$ cat config.mk
export PLATFORM = asap7
export DESIGN_NAME = spi_phase_sequencer
export DESIGN_NICKNAME = d
export VERILOG_FILES = /design/src/rtl/spi_seq_pkg.sv /design/src/rtl/spi_byte_swap.sv /design/src/rtl/spi_phase_sequencer.sv
export SDC_FILE = /design/constraint.sdc
export NUM_CORES = 1
export LEC_CHECK = 0
export BUFFER_PORTS_ARGS = -buffer_cell BUFx3_ASAP7_75t_R
export CORE_MARGIN = 1
export CORE_UTILIZATION = 46
export CORNER = WC
export DETAILED_ROUTE_END_ITERATION = 12
export PLACE_DENSITY = 0.71
export REMOVE_ABC_BUFFERS = 1
export SYNTH_ARGS = -nofsm -noshare
export SYNTH_HDL_FRONTEND = slang
export SYNTH_SLANG_ARGS = --single-unit
$ cat constraint.sdc
# times in ps, capacitances in fF
create_clock -name clk -period 1040 [get_ports clk]
set_clock_uncertainty 10 [all_clocks]
set_input_delay 156 -clock clk [delete_from_list [all_inputs] [get_ports clk]]
set_output_delay 156 -clock clk [all_outputs]
set_load 5 [all_outputs]
$ cat src/rtl/spi_seq_pkg.sv
// Shared types and helpers for the SPI phase sequencer: phase codes, lane
// encodings, FSM states and the cycle-count / phase-ordering functions.
package spi_seq_pkg;

  localparam logic [2:0] PH_CMD   = 3'd0;
  localparam logic [2:0] PH_ADDR  = 3'd1;
  localparam logic [2:0] PH_ALT   = 3'd2;
  localparam logic [2:0] PH_DUMMY = 3'd3;
  localparam logic [2:0] PH_TX    = 3'd4;
  localparam logic [2:0] PH_RX    = 3'd5;

  localparam logic [1:0] LANES_SINGLE = 2'b00;
  localparam logic [1:0] LANES_DUAL   = 2'b01;
  localparam logic [1:0] LANES_QUAD   = 2'b10;

  localparam int CNT_W = 16;

  // Phase states are contiguous so that state = phase index + 1.
  typedef enum logic [2:0] {
    S_IDLE, S_CMD, S_ADDR, S_ALT, S_DUMMY, S_TX, S_RX, S_FIN
  } state_t;

  function automatic logic [CNT_W-1:0] ceil_div_lanes(input logic [CNT_W-1:0] nbits,
                                                      input logic [1:0]       lanes,
                                                      input logic             dtr);
    logic [CNT_W:0] c;
    case (lanes)
      LANES_DUAL: c = ({1'b0, nbits} + (CNT_W+1)'(1)) >> 1;
      LANES_QUAD: c = ({1'b0, nbits} + (CNT_W+1)'(3)) >> 2;
      default:    c = {1'b0, nbits};
    endcase
    if (dtr) c = (c + (CNT_W+1)'(1)) >> 1;
    return c[CNT_W-1:0];
  endfunction

  // First enabled phase strictly after cur; en[i] enables state i+1.
  function automatic state_t next_phase(input state_t cur, input logic [5:0] en);
    state_t nxt;
    nxt = S_FIN;
    for (int i = 5; i >= 0; i--) begin
      if (en[i] && ((i + 1) > int'(cur))) nxt = state_t'(3'(i + 1));
    end
    return nxt;
  endfunction

endpackage

$ cat src/rtl/spi_byte_swap.sv
// Optional byte reversal of a DATA_W-wide word (byte 0 <-> byte N-1, ...).
module spi_byte_swap
  import spi_seq_pkg::*;
#(
  parameter int DATA_W = 32
) (
  input  logic [DATA_W-1:0] din,
  input  logic              swap_en,
  output logic [DATA_W-1:0] dout
);

  localparam int NB = DATA_W / 8;

  logic [DATA_W-1:0] rev;

  for (genvar i = 0; i < NB; i++) begin : g_byte
    assign rev[8*i +: 8] = din[8*(NB-1-i) +: 8];
  end

  assign dout = swap_en ? rev : din;

endmodule

$ cat src/rtl/spi_phase_sequencer.sv
// Turns one captured flash-transaction request into an ordered stream of
// phase descriptors (cmd, addr, alt, dummy, tx, rx) for the SPI shift engine.
module spi_phase_sequencer
  import spi_seq_pkg::*;
#(
  parameter int DATA_W  = 32,
  parameter int ADDR_W  = 32,
  parameter int NBITS_W = 8,
  parameter int DUMMY_W = 5
) (
  input  logic                  clk,
  input  logic                  rst,
  input  logic                  req_valid,
  output logic                  req_ready,
  input  logic                  cmd_en,
  input  logic                  addr_en,
  input  logic                  alt_en,
  input  logic                  tx_en,
  input  logic                  rx_en,
  input  logic [7:0]            command,
  input  logic [ADDR_W-1:0]     address,
  input  logic                  fourbyteaddr_on,
  input  logic [7:0]            alt,
  input  logic [DUMMY_W-1:0]    dummy_cycles,
  input  logic [NBITS_W-1:0]    ntxbits,
  input  logic [DATA_W-1:0]     datain,
  input  logic [NBITS_W-1:0]    nrxbits,
  input  logic                  swap_en,
  input  logic [1:0]            lanes_cmd,
  input  logic [1:0]            lanes_addr,
  input  logic [1:0]            lanes_alt,
  input  logic [1:0]            lanes_data,
  input  logic                  dtr_en,
  input  logic                  abort,
  output logic                  ph_valid,
  input  logic                  ph_ready,
  output logic [2:0]            ph_type,
  output logic [1:0]            ph_lanes,
  output logic                  ph_dtr,
  output logic [NBITS_W-1:0]    ph_nbits,
  output logic [NBITS_W-1:0]    ph_cycles,
  output logic [((DATA_W > ADDR_W) ? DATA_W : ADDR_W)-1:0] ph_data,
  output logic                  ph_last,
  output logic                  done,
  output logic [NBITS_W+3:0]    total_edges
);

  localparam int PD_W      = (DATA_W > ADDR_W) ? DATA_W : ADDR_W;
  localparam int AX_W      = (ADDR_W > 32) ? ADDR_W : 32;
  localparam int ADDR32_SH = (PD_W >= 32) ? PD_W - 32 : 0;
  localparam int SUM_W     = NBITS_W + 3;
  localparam int REQ_W     = 5 + 8 + ADDR_W + 1 + 8 + DUMMY_W + NBITS_W + DATA_W
                             + NBITS_W + 8 + 1;

  state_t               state_q, state_d;
  logic [REQ_W-1:0]     req_q, req_d, req_live;
  logic [SUM_W-1:0]     sum_q, sum_d;
  logic                 ph_valid_q, ph_valid_d;
  logic [2:0]           ph_type_q, ph_type_d;
  logic [1:0]           ph_lanes_q, ph_lanes_d;
  logic                 ph_dtr_q, ph_dtr_d;
  logic [NBITS_W-1:0]   ph_nbits_q, ph_nbits_d;
  logic [NBITS_W-1:0]   ph_cycles_q, ph_cycles_d;
  logic [PD_W-1:0]      ph_data_q, ph_data_d;
  logic                 ph_last_q, ph_last_d;

  logic                 accept;
  logic [DATA_W-1:0]    datain_sw;
  logic [5:0]           en_r;
  logic [NBITS_W-1:0]   tx_nbits;
  logic [AX_W-1:0]      addr_ext;
  logic                 is_dummy;

  logic                 r_cmd_en, r_addr_en, r_alt_en, r_tx_en, r_rx_en;
  logic [7:0]           r_command, r_alt;
  logic [ADDR_W-1:0]    r_address;
  logic                 r_four, r_dtr;
  logic [DUMMY_W-1:0]   r_dummy;
  logic [NBITS_W-1:0]   r_ntx, r_nrx;
  logic [DATA_W-1:0]    r_datain;
  logic [1:0]           r_lanes_cmd, r_lanes_addr, r_lanes_alt, r_lanes_data;

  spi_byte_swap #(.DATA_W(DATA_W)) u_swap (
    .din     (datain),
    .swap_en (swap_en),
    .dout    (datain_sw)
  );

  assign accept   = req_valid && (state_q == S_IDLE) && !abort;
  assign req_live = {cmd_en, addr_en, alt_en, tx_en, rx_en, command, address,
                     fourbyteaddr_on, alt, dummy_cycles, ntxbits, datain_sw, nrxbits,
                     lanes_cmd, lanes_addr, lanes_alt, lanes_data, dtr_en};

  // On the accept cycle the live inputs feed the first descriptor directly,
  // afterwards only the captured copy is used.
  always_comb begin
    req_d = accept ? req_live : req_q;
  end

  assign {r_cmd_en, r_addr_en, r_alt_en, r_tx_en, r_rx_en, r_command, r_address,
          r_four, r_alt, r_dummy, r_ntx, r_datain, r_nrx,
          r_lanes_cmd, r_lanes_addr, r_lanes_alt, r_lanes_data, r_dtr} = req_d;

  assign en_r = {r_rx_en && (r_nrx != '0), r_tx_en && (r_ntx != '0), r_dummy != '0,
                 r_alt_en, r_addr_en, r_cmd_en};

  assign tx_nbits = (int'(r_ntx) > DATA_W) ? NBITS_W'(DATA_W) : r_ntx;
  assign addr_ext = AX_W'(r_address);

  always_comb begin
    state_d = state_q;
    sum_d   = sum_q;
    if (accept) begin
      sum_d = '0;
    end else if (ph_valid_q && ph_ready && !abort) begin
      sum_d = sum_q + SUM_W'(ph_cycles_q);
    end
    if (abort) begin
      state_d = S_IDLE;
    end else begin
      case (state_q)
        S_IDLE:  if (req_valid) state_d = next_phase(S_IDLE, en_r);
        S_FIN:   state_d = S_IDLE;
        default: if (ph_ready) state_d = next_phase(state_q, en_r);
      endcase
    end
  end

  // Descriptor for the state being entered; constant while the state holds.
  always_comb begin
    ph_valid_d = 1'b0;
    ph_type_d  = PH_CMD;
    ph_lanes_d = LANES_SINGLE;
    ph_dtr_d   = 1'b0;
    ph_nbits_d = '0;
    ph_data_d  = '0;
    is_dummy   = 1'b0;
    case (state_d)
      S_CMD: begin
        ph_valid_d = 1'b1;
        ph_lanes_d = r_lanes_cmd;
        ph_nbits_d = NBITS_W'(8);
        ph_data_d  = PD_W'(r_command) << (PD_W - 8);
      end
      S_ADDR: begin
        ph_valid_d = 1'b1;
        ph_type_d  = PH_ADDR;
        ph_lanes_d = r_lanes_addr;
        ph_dtr_d   = r_dtr;
        if (r_four) begin
          ph_nbits_d = NBITS_W'(32);
          ph_data_d  = PD_W'(addr_ext[31:0]) << ADDR32_SH;
        end else begin
          ph_nbits_d = NBITS_W'(24);
          ph_data_d  = PD_W'(addr_ext[23:0]) << (PD_W - 24);
        end
      end
      S_ALT: begin
        ph_valid_d = 1'b1;
        ph_type_d  = PH_ALT;
        ph_lanes_d = r_lanes_alt;
        ph_dtr_d   = r_dtr;
        ph_nbits_d = NBITS_W'(8);
        ph_data_d  = PD_W'(r_alt) << (PD_W - 8);
      end
      S_DUMMY: begin
        ph_valid_d = 1'b1;
        ph_type_d  = PH_DUMMY;
        is_dummy   = 1'b1;
      end
      S_TX: begin
        ph_valid_d = 1'b1;
        ph_type_d  = PH_TX;
        ph_lanes_d = r_lanes_data;
        ph_dtr_d   = r_dtr;
        ph_nbits_d = tx_nbits;
        ph_data_d  = PD_W'(r_datain) << (PD_W - DATA_W);
      end
      S_RX: begin
        ph_valid_d = 1'b1;
        ph_type_d  = PH_RX;
        ph_lanes_d = r_lanes_data;
        ph_dtr_d   = r_dtr;
        ph_nbits_d = r_nrx;
      end
      default: ;
    endcase
    if (is_dummy) begin
      ph_cycles_d = NBITS_W'(r_dummy);
    end else begin
      ph_cycles_d = NBITS_W'(ceil_div_lanes(CNT_W'(ph_nbits_d), ph_lanes_d, ph_dtr_d));
    end
    ph_last_d = ph_valid_d && (next_phase(state_d, en_r) == S_FIN);
  end

  always_ff @(posedge clk or negedge rst) begin
    if (!rst) begin
      state_q     <= S_IDLE;
      sum_q       <= '0;
      ph_valid_q  <= 1'b0;
      ph_type_q   <= '0;
      ph_lanes_q  <= '0;
      ph_dtr_q    <= 1'b0;
      ph_nbits_q  <= '0;
      ph_cycles_q <= '0;
      ph_data_q   <= '0;
      ph_last_q   <= 1'b0;
    end else begin
      state_q     <= state_d;
      sum_q       <= sum_d;
      ph_valid_q  <= ph_valid_d;
      ph_type_q   <= ph_type_d;
      ph_lanes_q  <= ph_lanes_d;
      ph_dtr_q    <= ph_dtr_d;
      ph_nbits_q  <= ph_nbits_d;
      ph_cycles_q <= ph_cycles_d;
      ph_data_q   <= ph_data_d;
      ph_last_q   <= ph_last_d;
    end
  end

  always_ff @(posedge clk) begin
    req_q <= req_d;
  end

  assign req_ready   = (state_q == S_IDLE);
  assign done        = (state_q == S_FIN);
  assign total_edges = {sum_q, 1'b0};
  assign ph_valid    = ph_valid_q;
  assign ph_type     = ph_type_q;
  assign ph_lanes    = ph_lanes_q;
  assign ph_dtr      = ph_dtr_q;
  assign ph_nbits    = ph_nbits_q;
  assign ph_cycles   = ph_cycles_q;
  assign ph_data     = ph_data_q;
  assign ph_last     = ph_last_q;

endmodule
==> results of run 1 <==
[path summary, 6_finish.rpt]
| path | slack [ps] | from | cells past startpoint | endpoint |
|---|---|---|---|---|
| setup / recovery | 32 | state_q[0] | 17 | ph_cycles[6] |
| hold / removal | 50 | rst | 1 | ph_data[26] |
| setup reg to reg | 32 | state_q[0] | 17 | ph_cycles[6] |
| hold reg to reg | 64 | req_q[40] | 1 | req_q[40] |
| max in group asynchronous | 772 | rst | 2 | ph_nbits[3] |
| min in group clk | 53 | alt[3] | 2 | req_q[65] |
[cells in the final DEF (no fill, tap or decap), types with 39 or more instances in the layout]
cell / instances
OA21x2: 95
OA211x2: 48
TIEHIx1: 70
BUFx3: 191
INVx1: 115
AO21x1: 63
AOI21x1: 39
DFFASRHQNx1: 70
NAND2x1: 126
DFFHQNx1: 116
[worst max-delay path: cells and delay by family, from the launching register on]
family          cells  cell delay (ps)
compound gates      8              366
simple gates        6              332
buf+inv             3              134
flops               1              125
[logic make-up after synthesis]
logic type,count (synthesis),synth area share [%]
XOR/XNOR,10,1.13
AND/OR/NAND/NOR,275,18.2
adder cells (fa/ha/maj),10,1.13
buffers and inverters,227,9.73
other,2,0.0617
AO/OA/AOI/OAI,339,27.2
flip-flops,186,42.5
[stage by stage]
step	instances	TNS, ps	hold WS, ps
3_3_place_gp	1366	0	63.2
4_1_cts	1397	0	50.1
5_1_grt	1400	0	45.5
2_1_floorplan	1016	-21066	62.2
6_report	1400	0	50.1
3_5_place_dp	1366	0	64.2
[sequential cells by signal, indices dropped and copies added, names as in the netlist]
signal	flops
ph_cycles	8
sum_q	11
ph_dtr	1
ph_last	1
ph_valid	1
state_q	3
ph_nbits	8
ph_data	32
req_q	116
ph_lanes	2
ph_type	3
[area by class of cell]
type,count,area [um2],share of cell area (%)
Clock buffer,23,4.90,2.95
Inverter,125,5.67,3.41
Multi-Input combinational cell,634,67.6,40.6
Tie cell,71,3.11,1.87
Clock inverter,8,1.41,0.850
Sequential cell,186,60.4,36.3
Tap cell,128,3.73,2.24
Timing Repair Buffer,225,19.5,11.7
[power groups by stage]
stage          clock network, W  logic, W  registers (W)
2_1_floorplan                 0  0.000290       0.000310
3_3_place_gp                  0  0.000360       0.000312
3_5_place_dp                  0  0.000360       0.000313
4_1_cts                0.000146  0.000362       0.000307
5_1_grt                0.000151  0.000380       0.000310
6_report               0.000145  0.000364       0.000307
[layer usage]
layer | global-route usage [%] | vias up | share of wire, %
M1 | - | 3931 | -
M2 | 23.7 | 5637 | 37
M3 | 20.1 | 727 | 47
M4 | 3.44 | 138 | 12
M5 | 2.88 | 0 | 4.3
M6 | 0 | 0 | 0
M7 | 0 | - | 0
==> out/metrics.cfg, run 1 <==
[status]
status=finished, final reports clean

[setup_path]
cp-start-kind=flip-flop
cp.arrival_ps=1093
cp_slowest_cell=DFFASRHQNx1
slowest_delay_ps=125
end_kind=flip-flop
crit_required_ps=1124
critical_path.max_fanout=16
path_class=flip-flop to flip-flop
cp_cell_sequence=AND4x2 -> BUFx6f -> NAND2x2 -> OA221x2 -> OA211x2 -> OR2x2 -> NAND2x2 -> BUFx5 -> AOI22x1 -> INVx2 -> AND3x1 -> AO32x1 -> AO33x2 -> AO221x1 -> AND4x2 -> AO21x1 -> AO32x1

[clocking]
clockRootBuffer=BUFx4
h-tree-depth=4
cts_buffers=17
path_clk_slew_ps=27
ctsHoldBuffers=0
cts_tree=built
post_cts.repair.setup_buffers=0
cts_resized=0
cts_num_sinks=186
cts_buffer_depth=2
clk_latency_ps=128

[sta]
tightest_slew_ps=230
slew_headroom_pct=28.3
finalCritPeriodShare_pct=96.9
setup_ws_ps=31.9
setup_viol=0
rsz0062_at_grt=false
drv_slew=0
hold_violations=0
period_needed_ps=1008
max_freq_mhz=992

[floorplan]
design.die.area_um2=383
num_rows=64
die_h_um=19.6
ios=192
die_width_um=19.6
initial_core_util_pct=46.9
core_um2=302

[global_routing]
grt_max_degree=69
grt_pass1_vias=9427
grt_pass1_wl_mm=4.97
grtUsageTotal_pct=10.2
grt.overflow.total=0

[synthesis]
netlist-cell-type-count=55
synth_area_um2=142
synth_top_area_cell=DFFHQNx1
synth_top_area_share_pct=23.8
synth_warnings=1
synthTopCellsByArea=DFFHQNx1 (24%), DFFASRHQNx1 (19%), NAND2x1 (7.8%)
syn_inst=1049
synth.avg_cell_area_um2=0.135
yosysMostFrequentCell=NAND2x1
async_reset_ff_share_pct=37.6
synth_seq_cells=186
synthTopCellsByCount=NAND2x1 (126), DFFHQNx1 (116), INVx1 (116)
yosysSeqAreaShare_pct=42.5
dominantRegCellSynth=DFFHQNx1

[placement]
hpwl_mm=2.46
globalplace.congestion=0.587
portBuffers=190
placed_area_um2=160
pre_cts_ws_ps=5.12

[power_and_ir_drop]
p_seq_share_pct=37.6
total_power_w=0.000817
swShare_pct=36.6
internal_power_w=0.000516
p_sw_w=0.000299
ir_drop_mv=1.57
combPwrFrac_pct=44.6
power_density_nw_per_um2=4910
clock_power_share_pct=17.8
p_leak_nw=2010

[detailed_routing]
vias=10400
first_pass_iters=4
viasPerCell=7.45
routedWlPerCell_um=2.34
m2_length_mm=1.22
drt_wl_total_mm=3.27
route.m4.wl_um=382
dr_wl_m3_mm=1.53
ant_nets=0
drt_iter0_markers=233
drc=0

[finish]
nets=1386
num-fill-cells=1557
area_growth_pct=17.2
n_antenna_cell=0
final_area_um2=166
final_core_util_pct=55.0
drive_gt1_share_pct=39.5

[hold_path]
hold_path.class=primary input to async pin

[job]
drv_cap=0

No activity file was read; power rests on OpenSTA's default activity.
==> inputs of run 2 (changes only) <==
--- a/config.mk
+++ b/config.mk
@@ -7,11 +7,12 @@
 export LEC_CHECK = 0
 export BUFFER_PORTS_ARGS = -buffer_cell BUFx3_ASAP7_75t_R
 export CORE_MARGIN = 1
-export CORE_UTILIZATION = 46
+export CORE_UTILIZATION = 40
 export CORNER = WC
 export DETAILED_ROUTE_END_ITERATION = 12
-export PLACE_DENSITY = 0.71
+export PLACE_DENSITY = 0.64
 export REMOVE_ABC_BUFFERS = 1
+export SETUP_SLACK_MARGIN = 2.0
 export SYNTH_ARGS = -nofsm -noshare
 export SYNTH_HDL_FRONTEND = slang
 export SYNTH_SLANG_ARGS = --single-unit
==> out/metrics.cfg, run 2 (synthesis gave the netlist of run 1 again) <==
[global_routing]
grt_pass1_wl_mm=5.07  ; +2.0%
grt_pass1_vias=9547  ; +1.3%
grtUsageTotal_pct=9.28  ; -0.94 points
grt.overflow.total=0  ; unchanged
grt_max_degree=70  ; +1.4%

[detailed_routing]
drt_wl_total_mm=3.34  ; +2.2%
vias=10300  ; -1.2%
drt_iter0_markers=274  ; +18%
first_pass_iters=4  ; unchanged
ant_nets=0  ; unchanged
viasPerCell=7.31  ; -1.9%
drc=0  ; unchanged
routedWlPerCell_um=2.37  ; +1.5%

[sta]
tightest_slew_ps=233  ; +3.39 ps
drv_slew=0  ; unchanged
max_freq_mhz=1010  ; +1.7%
setup_ws_ps=48.9  ; +17.0 ps
setup_viol=0  ; unchanged
period_needed_ps=991  ; -17.0 ps
rsz0062_at_grt=false
finalCritPeriodShare_pct=95.3  ; -1.6 points
hold_violations=0  ; unchanged
slew_headroom_pct=27.2  ; -1.1 points

[clocking]
clockRootBuffer=BUFx4
ctsHoldBuffers=0  ; unchanged
clk_latency_ps=132  ; +4 ps
cts_buffer_depth=2  ; unchanged
cts_resized=0  ; unchanged
cts_tree=built
path_clk_slew_ps=31  ; +5 ps
cts_buffers=17  ; unchanged
h-tree-depth=4  ; unchanged
post_cts.repair.setup_buffers=0  ; unchanged
cts_num_sinks=186  ; unchanged

[status]
status=finished, final reports clean

[setup_path]
cp_cell_sequence=AND4x2 -> BUFx6f -> AOI211x1 -> OR4x1 -> AO21x1 -> OR2x2 -> NAND2x2 -> BUFx2 -> OA33x2 -> AND2x2 -> INVx1 -> XNOR2x2 -> AND2x2 -> OR3x1 -> AND4x2 -> AO21x1 -> AO32x1
worst-r2r-setup-slack_ps=49  ; +17 ps
cp-start-kind=flip-flop
cp-startpoint=state_q[2]
cp.arrival_ps=1080  ; -12 ps
rr_endpoint=ph_cycles[5]
crit_required_ps=1129  ; +5 ps
path_class=flip-flop to flip-flop
cp_slowest_cell=DFFASRHQNx1
critical_path.max_fanout=9  ; -7
slowest_delay_ps=107  ; -17 ps
r2r-start=state_q[2]
end_kind=flip-flop
reg2regPathDepth=17  ; unchanged

[placement]
portBuffers=190  ; unchanged
pre_cts_ws_ps=-6.82  ; -11.9 ps
hpwl_mm=2.44  ; -0.66%
globalplace.congestion=0.590  ; +0.56%

[power_and_ir_drop]
p_leak_nw=2000  ; -0.14%
ir_drop_mv=1.31  ; -16%
power_density_nw_per_um2=4860  ; -0.96%

[floorplan]
num_rows=69  ; +7.8%
ios=192  ; unchanged
core_um2=350  ; +16%
design.die.area_um2=434  ; +13%
die_h_um=20.8  ; +6.5%
initial_core_util_pct=40.5  ; -6.4 points
die_width_um=20.8  ; +6.5%

[job]
drv_cap=0  ; unchanged

[finish]
largest_reg_flops=116  ; unchanged
regMostFlops=req_q
final_core_util_pct=48.1  ; -6.9 points
nets=1385  ; -0.072%
drive_gt1_share_pct=39.5  ; unchanged
n_antenna_cell=0  ; unchanged
mostFrequentLayoutCells=BUFx3 (192), NAND2x1 (126), DFFHQNx1 (116), INVx1 (115), OA21x2 (95)
area_growth_pct=18.6
final_common_cell=BUFx3

[hold_path]
hold_path.class=primary input to async pin

[run 2: cell types whose count changed in the layout (fill, tap and decap cells not counted), sizes merged]
cell     delta
BUF         -7
CKINVDC     +9
INV         -2
[run 2: worst max path at each step]
stage,endpoint,slack (ps),cells after the start
floorplan,ph_cycles[5],-638,16
global route,ph_cycles[5],24,17
CTS,ph_cycles[5],57,17
global placement,ph_cycles[5],4,18
finish,ph_cycles[5],49,17
detailed placement,ph_cycles[5],-7,18
[run 2: metrics by stage]
step	cells	hold slack, ps	TNS [ps]	total power [W]	area [um2]
global route	1410	32.9	0	0.000846	168
finish	1410	39.4	0	0.000818	168
global placement	1378	63.4	0	0.000673	160
detailed placement	1378	64.0	-15.2	0.000674	160
floorplan	1016	62.2	-21066	0.000599	137
CTS	1410	37.8	0	0.000821	168
[run 2: power by group]
group | total (W) | internal [W] | leakage (nW) | switching (W)
clock | 0.000148 | 0.0000662 | 116 | 0.0000818
sequential | 0.000306 | 0.000271 | 507 | 0.0000347
combinational | 0.000364 | 0.000163 | 1380 | 0.000200
[run 2: area by class of cell]
class,instances,area (um2)
flip-flops and latches,186,60.4
well taps,138,4.02
clock inverters,15,4.68
tie cells,71,3.11
inverters,125,5.67
repair buffers,224,19.5
fillers,1744,182
clock buffers,17,3.37
multi-input cells,634,67.6
[run 2: layer usage]
metal / up-vias / part of all wire [%] / wire, um / GRT usage, %
M7: - / 0 / 0 / 0
M6: 0 / 0 / 0 / 0
M5: 0 / 4.0 / 133 / 3.02
M4: 122 / 8.9 / 299 / 2.56
M3: 645 / 47 / 1580 / 18.0
M2: 5610 / 40 / 1330 / 21.9
M1: 3931 / - / - / -
[run 2: critical path, delay by kind of cell, from the launching register on]
family	cells	cell delay [ps]
AOI/OAI and AO/OA	5	195
DFF	1	107
buffers and inverters	3	131
and+or+nand+nor	8	463
xor gates and xnor gates	1	49
